## src/rtl/csr_bus_master.sv

```systemverilog
// CSR bus initiator: runs one write / read / read-modify-write command at a time
// as single-cycle register strobes and returns the result over a valid/ready response.
module csr_bus_master #(
  parameter int unsigned ADDR_W     = 8,
  parameter int unsigned DATA_W     = 32,
  parameter int unsigned RD_LATENCY = 1
) (
  input  logic              reg_clk_i,
  input  logic              reg_rst_i,
  input  logic              cmd_valid_i,
  output logic              cmd_ready_o,
  input  logic [1:0]        cmd_op_i,
  input  logic [ADDR_W-1:0] cmd_addr_i,
  input  logic [DATA_W-1:0] cmd_wdata_i,
  input  logic [DATA_W-1:0] cmd_mask_i,
  output logic              rsp_valid_o,
  input  logic              rsp_ready_i,
  output logic [DATA_W-1:0] rsp_rdata_o,
  output logic              rsp_err_o,
  output logic              reg_wr_en_o,
  output logic              reg_rd_en_o,
  output logic [ADDR_W-1:0] reg_addr_o,
  output logic [DATA_W-1:0] reg_wr_data_o,
  input  logic [DATA_W-1:0] reg_rd_data_i,
  output logic              busy_o
);

  typedef enum logic [2:0] {
    S_IDLE,
    S_RD,
    S_WAIT,
    S_WR,
    S_RSP
  } state_t;

  typedef enum logic [1:0] {
    OP_WRITE = 2'b00,
    OP_READ  = 2'b01,
    OP_RMW   = 2'b10,
    OP_RSVD  = 2'b11
  } op_t;

  localparam logic [3:0] LAT = 4'(RD_LATENCY);

  state_t              state_q, state_d;
  op_t                 op_q, op_d;
  logic [3:0]          cnt_q, cnt_d;
  logic [DATA_W-1:0]   wdata_q, wdata_d;
  logic [DATA_W-1:0]   mask_q, mask_d;
  logic [ADDR_W-1:0]   addr_q, addr_d;
  logic [DATA_W-1:0]   wr_data_q, wr_data_d;
  logic [DATA_W-1:0]   rdata_q, rdata_d;
  logic                err_q, err_d;
  logic                rsp_valid_q, rsp_valid_d;
  logic                rd_en_q, rd_en_d;
  logic                wr_en_q, wr_en_d;
  logic                cmd_ready_q, cmd_ready_d;
  logic                busy_q, busy_d;

  // Next-state and next-output logic; every output is the registered image of
  // the state being entered, so strobes coincide with the RD / WR state cycles.
  always_comb begin
    state_d     = state_q;
    op_d        = op_q;
    cnt_d       = cnt_q;
    wdata_d     = wdata_q;
    mask_d      = mask_q;
    addr_d      = addr_q;
    wr_data_d   = wr_data_q;
    rdata_d     = rdata_q;
    err_d       = err_q;
    rsp_valid_d = rsp_valid_q;
    rd_en_d     = 1'b0;
    wr_en_d     = 1'b0;

    unique case (state_q)
      S_IDLE: begin
        if (cmd_valid_i) begin
          op_d    = op_t'(cmd_op_i);
          wdata_d = cmd_wdata_i;
          mask_d  = cmd_mask_i;
          unique case (op_t'(cmd_op_i))
            OP_WRITE: begin
              addr_d    = cmd_addr_i;
              wr_data_d = cmd_wdata_i;
              wr_en_d   = 1'b1;
              rdata_d   = '0;
              err_d     = 1'b0;
              state_d   = S_WR;
            end
            OP_READ, OP_RMW: begin
              addr_d  = cmd_addr_i;
              rd_en_d = 1'b1;
              err_d   = 1'b0;
              state_d = S_RD;
            end
            OP_RSVD: begin
              rdata_d     = '0;
              err_d       = 1'b1;
              rsp_valid_d = 1'b1;
              state_d     = S_RSP;
            end
          endcase
        end
      end
      S_RD: begin
        cnt_d   = LAT;
        state_d = S_WAIT;
      end
      S_WAIT: begin
        if (cnt_q == 4'd1) begin
          cnt_d   = '0;
          rdata_d = reg_rd_data_i;
          if (op_q == OP_RMW) begin
            wr_data_d = (reg_rd_data_i & ~mask_q) | (wdata_q & mask_q);
            wr_en_d   = 1'b1;
            state_d   = S_WR;
          end else begin
            rsp_valid_d = 1'b1;
            state_d     = S_RSP;
          end
        end else begin
          cnt_d = cnt_q - 4'd1;
        end
      end
      S_WR: begin
        rsp_valid_d = 1'b1;
        state_d     = S_RSP;
      end
      S_RSP: begin
        if (rsp_ready_i) begin
          rsp_valid_d = 1'b0;
          state_d     = S_IDLE;
        end
      end
      default: begin
        state_d = S_IDLE;
      end
    endcase

    cmd_ready_d = (state_d == S_IDLE);
    busy_d      = (state_d != S_IDLE);
  end

  // State and output registers; reset drops any in-flight command silently.
  always_ff @(posedge reg_clk_i or posedge reg_rst_i) begin
    if (reg_rst_i) begin
      state_q     <= S_IDLE;
      op_q        <= OP_WRITE;
      cnt_q       <= '0;
      wdata_q     <= '0;
      mask_q      <= '0;
      addr_q      <= '0;
      wr_data_q   <= '0;
      rdata_q     <= '0;
      err_q       <= 1'b0;
      rsp_valid_q <= 1'b0;
      rd_en_q     <= 1'b0;
      wr_en_q     <= 1'b0;
      cmd_ready_q <= 1'b1;
      busy_q      <= 1'b0;
    end else begin
      state_q     <= state_d;
      op_q        <= op_d;
      cnt_q       <= cnt_d;
      wdata_q     <= wdata_d;
      mask_q      <= mask_d;
      addr_q      <= addr_d;
      wr_data_q   <= wr_data_d;
      rdata_q     <= rdata_d;
      err_q       <= err_d;
      rsp_valid_q <= rsp_valid_d;
      rd_en_q     <= rd_en_d;
      wr_en_q     <= wr_en_d;
      cmd_ready_q <= cmd_ready_d;
      busy_q      <= busy_d;
    end
  end

  assign cmd_ready_o   = cmd_ready_q;
  assign rsp_valid_o   = rsp_valid_q;
  assign rsp_rdata_o   = rdata_q;
  assign rsp_err_o     = err_q;
  assign reg_wr_en_o   = wr_en_q;
  assign reg_rd_en_o   = rd_en_q;
  assign reg_addr_o    = addr_q;
  assign reg_wr_data_o = wr_data_q;
  assign busy_o        = busy_q;

endmodule

```

## config.mk

```make
export PLATFORM = ihp-sg13g2
export DESIGN_NAME = csr_bus_master
export DESIGN_NICKNAME = d
export VERILOG_FILES = /design/src/rtl/csr_bus_master.sv
export SDC_FILE = /design/constraint.sdc
export NUM_CORES = 1
export LEC_CHECK = 0
export BUFFER_PORTS_ARGS = -buffer_cell sg13g2_buf_2
export CAP_MARGIN = 30
export CORE_MARGIN = 35
export CORE_UTILIZATION = 48
export CTS_BUF_LIST = sg13g2_buf_8 sg13g2_buf_16
export DETAILED_ROUTE_END_ITERATION = 12
export GPL_ROUTABILITY_DRIVEN = 0
export PLACE_DENSITY = 0.78
export SETUP_SLACK_MARGIN = 0.2
export SYNTH_ARGS = -nofsm -noshare
export SYNTH_HDL_FRONTEND = slang
export SYNTH_SLANG_ARGS = --single-unit
```

## constraint.sdc

```tcl
create_clock -name reg_clk_i -period 3.1 [get_ports reg_clk_i]
set_clock_uncertainty 0.05 [all_clocks]
set_input_delay 0.155 -clock reg_clk_i [delete_from_list [all_inputs] [get_ports reg_clk_i]]
set_output_delay 0.155 -clock reg_clk_i [all_outputs]
set_load 0.01 [all_outputs]
```

## Word-level counts from Yosys, hierarchy flattened

Cells that the tools add are included.

| storage, ports and cells | value |
|---|---|
| bits in latches | 0 |
| register bits after elaboration | 151 |
| RAM bits | 0 |
| memory bits (read-only) | 0 |
| memories kept | 0 |
| logic and storage cells | 83 |
| input port bits | 110 |
| output and inout bits | 78 |

| operators by class | value |
|---|---|
| bitwise gates (word level) | 4 |
| $add $sub $neg | 1 |
| reductions and logical operators | 15 |
| muxes and demuxes | 32 |
| eq/ne operators | 17 |
| shift-type cells | 0 |
| multipliers | 0 |
| order comparisons | 0 |
| div/mod/pow operators | 0 |

Operators by type and width:

| cell | number |
|---|---|
| $mux 32 | 7 |
| $pmux 32 s2 | 2 |
| $and 32x32->32 | 2 |
| $not 32->32 | 1 |
| $or 32x32->32 | 1 |
| $pmux 3 s5 | 1 |
| $mux 1 | 12 |
| $mux 3 | 4 |
| $ne 2x2->1 const B | 6 |
| $pmux 3 s3 | 1 |
| $pmux 4 s2 | 1 |
| $eq 2x2->1 const B | 3 |
| $eq 3x2->1 const B | 2 |
| $logic_not 3->1 | 2 |
| $reduce_and 6->1 | 1 |
| $reduce_and 5->1 | 1 |
| $eq 4x1->1 const B | 1 |
| $mux 4 | 1 |
| $ne 2x1->1 const B | 2 |
| $pmux 1 s2 | 2 |
| $pmux 1 s4 | 1 |
| $reduce_and 4->1 | 1 |
| $reduce_bool 2->1 | 2 |
| $reduce_bool 4->1 | 1 |
| 10 further kinds | 11 |

## Depth between registers and ports, before layout

Gate-level depths: netlist of run 1.

| depth | value |
|---|---|
| depth after elaboration | 6 |
| mapped depth | 7 |
| mapped depth without buffers | 4 |

## Least setup slack after synthesis of run 1

Ideal clock, no wire load.

| timing | value |
|---|---|
| kind | flip-flop to flip-flop |
| start | register state_q[2] |
| end | register rdata_q[0], in the netlist rsp_rdata_o[0] |
| arrival | 993 ps |
| cell stages (with the launch flop) | 8 |
| setup time | 130 ps |
| slack | 1927 ps |
| period minus slack after synthesis | 1173 ps |
| buffers on the path | 3 |
| data required time | 2920 ps |
| path through | dfrbpq_1 -> buf_16 -> or2_1 -> buf_4 -> nor4_2 -> buf_8 -> nand2_2 -> o21ai_1 |

| between the ends | value |
|---|---|
| longest elaborated chain between the ends | 3 |
| elaborated cells between the ends (all ways) | 8 |
| those cells by class | 4 x eq/ne; 1 x mux; 3 x reduce/logical |

Ends and longest elaborated chain:

| item | line | RTL |
|---|---|---|
| start: declaration | 45 | `state_t state_q, state_d;` |
| start signal: assignment | 163 | `state_q <= state_d;` |
| $eq 3x2->1 or $logic_not 3->1 (tied branches) | 76 | `unique case (state_q)` |
| $ne 2x2->1 (no line) or $reduce_bool 2->1 (tied branches) | n/a |  |
| $reduce_and 4->1 (no line) | n/a |  |
| end signal: assignment | 170 | `rdata_q <= rdata_d;` |
| end: declaration | 52 | `logic [DATA_W-1:0] rdata_q, rdata_d;` |

Parallel ways exist; a longest one is shown, timed or not.
A chain may end at the register's enable or synchronous reset.

## Worst setup path after layout of run 1

| timing | value |
|---|---|
| start | register state_q[1] |
| end | register wr_data_q[12], in the netlist reg_wr_data_o[12] |

| between the ends | value |
|---|---|
| longest elaborated chain between the ends | 3 |
| elaborated cells between the ends (all ways) | 9 |
| those cells by class | 5 x eq/ne; 1 x mux; 3 x reduce/logical |

Ends and longest elaborated chain:

| item | line | RTL |
|---|---|---|
| $eq 3x2->1 or $logic_not 3->1 (tied branches) | 76 |  |
| $ne 2x2->1 (no line), or another cell as far along | n/a |  |
| $reduce_and 5->1 (no line) | n/a |  |
| end signal: assignment | 169 | `wr_data_q <= wr_data_d;` |
| end: declaration | 51 | `logic [DATA_W-1:0] wr_data_q, wr_data_d;` |

Parallel ways exist; a longest one is shown, timed or not.

==> impl_metrics.toml, run 1 <==
[grt]
grt_pass1_vias = 6164
grt_max_degree = 17
track_usage = 0.0820
grt_pass1_wl_um = 48200
gr-total-overflow = 0
grt-busiest-layer = "Metal2"
antenna_found_initial = 0
grt_use_metal2 = 0.208
metal4_usage = 0.000825
use_metal3 = 0.128

[clocking]
clockBufferDepth = 3
cts_setup_buffers = 0
cts_buffers = 49
clk_latency_ps = 370
cts_hold_buffers = 106
clk_root_buffer_cell = "buf_8"
cts_sinks = 151
clk_pin_slew_ps = 20
cts_tree = "done"
ctsResizeCount = 0
h-tree-depth = 5

[power]
peakVddDrop_mv = 5.88
power_frac_seq = 0.499
power.internal_mw = 6.58
p_leak_nw = 644
power_density_mw_per_mm2 = 504
power_switching_mw = 2.12
pwr-share-comb = 0.247
pwr-share-clk = 0.254
swShare = 0.244

[die]
die_y_um = 230
core-area_mm2 = 0.0248
tap_cells = 0
start_util = 0.495
dieArea_mm2 = 0.0529
fp-row-count = 41
die_w_um = 230
pin_count = 188

[synthesis]
synth_seq_cells = 151
syn_area_per_cell_um2 = 21.3
synth_cell_types = 31
synth_area_mm2 = 0.0123
yosys_warnings = 1
synthesis.nets = 685
netlist_instances = 575
seq_area_frac_synth = 0.603

[route]
wl_metal2_um = 17700
drc_errors = 0
avgViaCountPerCell = 5.94
wl_per_cell_um = 34.6
wl_metal4_um = 617
ant_nets = 0
drt_iter0_drc = 250
wl_metal3_um = 14700
finalWirelength_um = 33000
dr.pass1.iters = 4
vias = 5676

[finish]
area_growth_syn_to_layout_pct = 40.7
multi_input_area_mm2 = 0.00425
regArea_mm2 = 0.00740
fin_nets = 1058
fillers = 1022
antennaDiodeCount = 0
drive_gt1_frac = 0.285
final_area_mm2 = 0.0173

[min_path]
whs_path_depth = 4
min-delay-start = "cmd_valid_i"
hold_end = "rsp_rdata_o[31]"
hold_class = "in -> reg"

[critical_path]
required_ps = 3300
path_common_cell = "buf_1"
crit_fanout = 8
critical_path.top_delay_family = "buffers and inverters"
cp-end-kind = "flop"
reg2regPathDepth = 6
critPathSlowestCell = "o21ai_1"
crit_chain = "buf_1, nand2b_1, nor3_1, o21ai_1, buf_1, mux2_1"
r2r-start = "state_q[1]"
cp_num_buf_inv = 2
timing.rr.end = "reg_wr_data_o[12]"
startpoint_type = "flop"
regToRegSetupSlack_ps = 1220
critical_path.max_stage_delay_ps = 500
arrival_ps = 2070
crit_type = "reg -> reg"

[sta]
worst_slew_margin_rel = 0.755
drv_fanout = 1
min_period_ps = 1880
final_hold_viol_count = 0
max_freq_mhz = 532
tns_ps = 0
timing.final.crit_share = 0.606
slew_violations = 0
worst-slew-pin-transition_ps = 615
rsz0062_at_grt = "no"
setup_viol = 0

[run_status]
status = "finished with violations"
violations = "fanout limit"

[job]
maxCapViolCount = 0

[placed_design]
post-dp-hpwl_um = 23900
io_buffers = 187
dpl_cell_area_mm2 = 0.0140
-- state kept, by name, summed over array words and instances, names as in the netlist --
name / flops
reg_wr_en_o: 1
cmd_ready_o: 1
reg_wr_data_o: 32
rsp_rdata_o: 32
rsp_valid_o: 1
state_q: 3
cnt_q: 4
wdata_q: 32
mask_q: 32
op_q: 2
rsp_err_o: 1
busy_o: 1
reg_addr_o: 8
reg_rd_en_o: 1
-- worst max path at each step --
| stage | startpoint | endpoint | depth (start not counted) |
|---|---|---|---|
| after global routing | state_q[1] | reg_wr_data_o[12] | 6 |
| final | state_q[1] | reg_wr_data_o[12] | 6 |
| after floorplan | reg_rst_i | busy_o | 1 |
| after global placement | state_q[1] | reg_wr_data_o[9] | 6 |
| after detailed placement | state_q[1] | reg_wr_data_o[20] | 6 |
| after CTS | state_q[1] | reg_wr_data_o[3] | 6 |
-- placed cells by master, fill, tap and decap left out, types with 33 or more instances in the layout --
master / instances
o21ai_1: 39
nor2_1: 37
nor2b_1: 33
inv_1: 44
buf_8: 33
dfrbpq_1: 151
buf_1: 59
mux2_1: 107
buf_2: 187
a21oi_1: 69
dlygate4sd3_1: 106
-- power by group through the flow --
stage,Clock [mW],Combinational (mW),Sequential (mW)
after detailed placement,0,2.04,4.34
after CTS,2.22,2.13,4.33
after floorplan,0,1.25,4.33
after global placement,0,1.98,4.30
after global routing,2.33,2.35,4.42
final,2.21,2.15,4.34
-- logic make-up after synthesis --
group                  count (synthesis)  share of synthesized area
AO/OA/AOI/OAI                        113                     0.0847
multiplexers                         107                      0.158
buffers and inverters                 67                     0.0509
flip-flops                           151                      0.603
AND/OR/NAND/NOR                      136                      0.102
XOR/XNOR                               1                    0.00118
-- worst reg2reg max path, delay by kind of cell (launching register included) --
family                 cells  stage delay [ps]
and+or+nand+nor            2              230
muxes                      1              210
AOI/OAI and AO/OA          1              500
buffers and inverters      2              530
DFF                        1              250
-- cell type report --
cell class                 instances  area share
multi-input combinational        357       0.246
timing repair buffer             352       0.223
sequential                       151       0.429
clock buffer                      49      0.0871
inverter                          37      0.0119
clock inverter                     9     0.00284
-- metal layers --
layer	up-vias	share of wire
Metal1	2829	-
Metal2	2734	0.54
Metal3	113	0.45
Metal4	0	0.019
Metal5	-	0
-- cells in the mapped netlist, drive strengths merged --
master | count | area (um2)
dfrbpq | 151 | 7400
mux2 | 107 | 1940
a21oi | 69 | 626
nand2 | 40 | 399
o21ai | 39 | 354
nor2 | 38 | 279
inv | 37 | 203
nor2b | 34 | 312
buf | 30 | 421
nand2b | 5 | 45.4
nor3 | 4 | 43.5
a21o | 3 | 38.1
nand3 | 3 | 27.2
nand4 | 3 | 32.7
or2 | 3 | 27.2
a22oi | 2 | 21.7
nand3b | 2 | 25.4
and4 | 1 | 14.5
nor4 | 1 | 21.8
or3 | 1 | 12.7
or4 | 1 | 14.5
xnor2 | 1 | 14.5
-- stage by stage --
stage	instances	setup WS [ps]	util	hold WS [ps]	total power [mW]
floorplan	575	1370	-	194	5.57
global placement	791	1280	0.564	233	6.28
detailed placement	791	1220	0.564	239	6.37
CTS	955	1210	0.697	40.8	8.69
global route	955	1070	0.697	60.8	9.09
finish	955	1220	0.697	63.9	8.71
Note: power is estimated with default switching activity, not from simulation.
==> run 2: changes to the inputs <==
Settings changed: ABC_AREA set to 1, CORE_UTILIZATION 48 to 49.
Clock period 3.1 ns to 1.55 ns, I/O delays scaled along.
==> run 2 against run 1 <==
The flow still finishes with violations (fanout limit). Non-clock buffer count up 37. Flip-flop and latch count unchanged. Via count up 12%. Register-to-register slack worse by 950 ps. Core utilization up 3.2 points. Global-route usage up 0.080 points. First-iteration DRC count up 0.40%. Sequential share of layout area down 2.2 points. Combinational power up 120%. Critical endpoint is now rsp_rdata_o[2]. Largest cell class unchanged. Highest routed layer unchanged.
==> impl_metrics.toml, run 2 <==
[run_status]
status = "finished with violations"
violations = "fanout limit"

[grt]
grt_pass1_vias = 6575
gr-total-overflow = 0
track_usage = 0.0828
antenna_found_initial = 0
grt_pass1_wl_um = 50100
grt_max_degree = 17

[critical_path]
cp-end-kind = "flop"
crit_fanout = 8
crit_type = "reg -> reg"
required_ps = 1710
arrival_ps = 1440
startpoint_type = "flop"

[die]
tap_cells = 0
start_util = 0.511
die_w_um = 232
core-area_mm2 = 0.0250
pin_count = 188
fp-row-count = 41
die_y_um = 232
dieArea_mm2 = 0.0536

[power]
power.total_mw = 17.8
pwr-share-comb = 0.269
pwr-share-clk = 0.249
power.internal_mw = 13.2
power_density_mw_per_mm2 = 979
p_leak_nw = 603
swShare = 0.260
power_switching_mw = 4.63
peakVddDrop_mv = 11.8
power_frac_seq = 0.483

[finish]
fin_util = 0.729
area_growth_syn_to_layout_pct = 42.5
multi_input_area_mm2 = 0.00472
fin_nets = 1238
layout_commonest_cell = "nand2_1"
regArea_mm2 = 0.00740
fillers = 1049
fin_cells = 1135
final_area_mm2 = 0.0182
drive_gt1_frac = 0.281
mostFrequentLayoutCells = "nand2_1, buf_2, dfrbpq_1"
antennaDiodeCount = 0

[synthesis]
synth_seq_cells = 151
synth_cell_types = 17
synth_area_leaders = "dfrbpq_1, nand2_1, mux2_1"
yosysTopAreaCellShare = 0.579
seq_area_frac_synth = 0.579
yosysTopAreaCell = "dfrbpq_1"
synth_top_flop_cell = "dfrbpq_1"
yosys_warnings = 1
syn_area_per_cell_um2 = 17.6
synthesis.nets = 836
synth_common_cells = "nand2_1, dfrbpq_1, mux2_1, o21ai_1, inv_1"
netlist_instances = 726
synth_most_common_cell = "nand2_1"
synth_area_mm2 = 0.0128

[sta]
worst_slack_ps = 273
worst-slew-pin-transition_ps = 253
hold_slack_ps = 211
max_freq_mhz = 783
tns_ps = 0
min_period_ps = 1280
drv_fanout = 1
worst_slew_margin_rel = 0.899
setup_viol = 0
slew_violations = 0
timing.final.crit_share = 0.824
rsz0062_at_grt = "no"
final_hold_viol_count = 0

[clocking]
cts_sinks = 151
clockBufferDepth = 3
h-tree-depth = 5
cts_buffers = 49
clk_pin_slew_ps = 30
clk_root_buffer_cell = "buf_8"
cts_tree = "done"
clk_latency_ps = 360

[placed_design]
post-dp-hpwl_um = 24600
dpl_cell_area_mm2 = 0.0148
placedCellCount = 966
io_buffers = 187
dpl_worst_slack_ps = 177

[route]
drc_errors = 0
ant_nets = 0
vias = 6346
wl_metal2_um = 18900
avgViaCountPerCell = 5.59
wl_metal4_um = 1210
wl_per_cell_um = 29.9
drt_iter0_drc = 251
wl_metal3_um = 13800
finalWirelength_um = 34000
dr.pass1.iters = 4

[job]
maxCapViolCount = 0

[min_path]
hold_class = "in -> reg"
## run 2: changes by cell type after synthesis, moves of 20 or more
cell	before	now
a21oi_1	69	3
nand3_1	3	43
mux2_1	107	72
o21ai_1	39	70
nand2_2	30	50
nor2b_1	33	0
nor2_1	37	12
nand2_1	10	230
## run 2: critical path, cell delays in order, from the launching register on
cell and delay [ps]:
dfrbpq_1 220, nor2_2 80, nand3_1 170, buf_1 110
nand2_1 50, nand2_2 70, buf_4 120, buf_2 120
o21ai_1 140
## run 2: timing repair
item                                   in CTS  in global routing
endpoints found under the hold margin     144                  0
pin swaps                                   0                  2
setup endpoints to repair                  19                 92
setup buffers                               0                  1
hold buffers                              110                  0
resized for setup                           5                 20
## run 2: power groups by stage
stage | clock [mW] | sequential (mW) | combinational (mW)
after floorplan | 0 | 8.62 | 2.67
after global placement | 0 | 8.55 | 4.37
after detailed placement | 0 | 8.60 | 4.46
after CTS | 4.46 | 8.57 | 4.70
after global routing | 4.67 | 8.74 | 5.30
final | 4.43 | 8.61 | 4.79
## run 2: layer usage
layer	share of wire	GRT usage
Metal2	0.56	0.215
Metal3	0.41	0.123
Metal4	0.036	0.00323
Metal5	0	0
## run 2: kinds of logic after synthesis
kind of cell | share of synthesized area
AND/OR/NAND/NOR | 0.215
flip-flops | 0.579
buffers and inverters | 0.0525
AO/OA/AOI/OAI | 0.0518
multiplexers | 0.102
## run 2: path summary, 6_finish.rpt
kind	depth (start not counted)	slack, ps	endpoint	startpoint
worst min register to register	2	230	reg_wr_data_o[10]	reg_wr_data_o[10]
min in group asynchronous	3	270	wdata_q[5]	reg_rst_i
worst min-delay path	3	210	mask_q[13]	cmd_mask_i[13]
worst max-delay path	8	270	rsp_rdata_o[2]	state_q[0]
max in group asynchronous	5	650	mask_q[18]	reg_rst_i
worst max register to register	8	270	rsp_rdata_o[2]	state_q[0]
## run 2: cell type report
type | count | share of cell area
clock buffer | 49 | 0.0826
clock inverter | 9 | 0.00269
inverter | 52 | 0.0159
multi-input combinational | 485 | 0.259
sequential | 151 | 0.406
timing repair buffer | 389 | 0.233
==> run 3: changes to the inputs <==
Settings changed: ABC_AREA 1 to 0, CORE_UTILIZATION 49 to 48.
Clock period 1.55 ns to 1.05 ns, I/O delays scaled along.
==> run 3 against run 2 <==
Core utilization increased by 5.2 points. The run ends with fanout limit, setup timing unresolved. Maximum frequency increased by 8.3%. Clock power increased by 50%. Non-clock buffer count increased by 39. Critical path depth decreased by 1. Largest power group unchanged. Sequential share of layout area decreased by 2.3 points.
==> impl_metrics.toml, run 3 (same netlist as run 1, synthesis figures left out) <==
[grt]
gr-total-overflow = 0
antenna_found_initial = 0
grt_pass1_vias = 6615
grt_max_degree = 17
grt_pass1_wl_um = 53500
track_usage = 0.0914

[route]
dr.pass1.iters = 5
drc_errors = 0
ant_nets = 0
drt_iter0_drc = 271
avgViaCountPerCell = 6.08
wl_metal2_um = 21600
finalWirelength_um = 37800
vias = 6272
wl_metal3_um = 14500
wl_per_cell_um = 36.7
wl_metal4_um = 1730
top_layer = "Metal4"

[critical_path]
reg2regPathDepth = 7
crit_chain = "nor2b_2, and4_1, o21ai_1, buf_2, buf_8, buf_16, mux2_1"
crit_fanout = 8
worstSetupPathDepth = 7
required_ps = 1250
cp-end-kind = "flop"
critPathSlowestCell = "and4_1"
critical_path.max_stage_delay_ps = 190
arrival_ps = 1380
critical_path.top_delay_family = "simple AND/OR/NAND/NOR gates"
startpoint_type = "flop"
cp_num_buf_inv = 3
crit_type = "reg -> reg"

[finish]
mostFrequentLayoutCells = "buf_2, dfrbpq_1, dlygate4sd3_1"
regArea_mm2 = 0.00741
area_growth_syn_to_layout_pct = 57.6
fillers = 840
multi_input_area_mm2 = 0.00433
layout_commonest_cell = "buf_2"
antennaDiodeCount = 0
fin_nets = 1134
fin_cells = 1032
fin_util = 0.781
drive_gt1_frac = 0.370

[clocking]
clockBufferDepth = 3
cts_buffers = 49
clk_latency_ps = 370
clk_root_buffer_cell = "buf_8"
clk_pin_slew_ps = 30
cts_tree = "done"
h-tree-depth = 5
cts_sinks = 151

[sta]
drv_fanout = 1
rsz0062_at_grt = "yes"
max_freq_mhz = 848
final_hold_viol_count = 0
timing.final.crit_share = 1.12
setup_viol = 138
worst-slew-pin-transition_ps = 239
worst_slew_margin_rel = 0.905
min_period_ps = 1180
slew_violations = 0
worst_slack_ps = -129

[power]
peakVddDrop_mv = 15.8
power_density_mw_per_mm2 = 1480
p_leak_nw = 578
power.total_mw = 28.5

[die]
die_w_um = 230
pin_count = 188
fp-row-count = 41
dieArea_mm2 = 0.0529
core-area_mm2 = 0.0248
die_y_um = 230
tap_cells = 0
start_util = 0.495

[placed_design]
placedCellCount = 834
io_buffers = 187
dpl_worst_slack_ps = -122
post-dp-hpwl_um = 24600

[run_status]
status = "finished with violations"
violations = "fanout limit, setup timing"

[min_path]
hold_class = "in -> reg"
whs_path_depth = 5

[job]
maxCapViolCount = 0
run 3: changes by cell type in the layout (fill, tap and decap cells not counted), moves of 20 or more:
cell / delta
nand2_1: -223
nor2b_1: +32
a21oi_1: +62
o21ai_1: -31
buf_8: +32
nor2_1: +22
nand3_1: -40
mux2_1: +35
buf_16: +20
run 3: worst reg2reg max path: stages (launching register included):
cell and delay, ps:
dfrbpq_2 180, nor2b_2 110, and4_1 190, o21ai_1 110
buf_2 110, buf_8 90, buf_16 80, mux2_1 140
run 3: power by group:
part / switching [mW] / internal [mW]
clock: 2.09 / 4.54
combinational: 3.84 / 5.16
sequential: 1.20 / 11.7
total: 7.13 / 21.4
run 3: final timing paths:
kind | from | to | slack (ps)
max | cnt_q[0] | reg_wr_data_o[20] | -130
min | cmd_op_i[0] | state_q[1] | 0.8
max reg2reg | cnt_q[0] | reg_wr_data_o[20] | -130
min reg2reg | rsp_err_o | rsp_err_o | 240
max in group asynchronous | reg_rst_i | reg_wr_data_o[4] | 250
min in group asynchronous | reg_rst_i | mask_q[26] | 330
run 3: routing by layer:
metal   global-route usage  vias to the layer above
Metal3               0.127                      243
Metal4             0.00503                        0
Metal5                   0                        -
Metal2               0.247                     3033
Metal1                   -                     2996
run 3: per-stage QoR:
stage	setup TNS, ps	cell area, um2	hold slack [ps]
5_1_grt	-17870	19300	-3.89
4_1_cts	-4440	18900	-142
2_1_floorplan	-3740	12400	95.2
3_3_place_gp	-1900	14800	173
3_5_place_dp	-4900	14800	175
6_report	-11270	19300	0.816
run 3: layout make-up:
| class | count | area share |
|---|---|---|
| clock buffers | 49 | 0.0777 |
| clock inverters | 10 | 0.00281 |
| inverters | 37 | 0.0121 |
| multi-input cells | 357 | 0.224 |
| flip-flops and latches | 151 | 0.383 |
| repair buffers | 428 | 0.300 |
run 3: repair_timing:
| item | 4_1_cts | 5_1_grt |
|---|---|---|
| setup buffers | 23 | 5 |
| hold buffers | 110 | 1 |
| endpoints found under the setup margin | 151 | 151 |
| endpoints found under the hold margin | 153 | 1 |
| resized for setup | 64 | 39 |
| pin swaps | 17 | 5 |
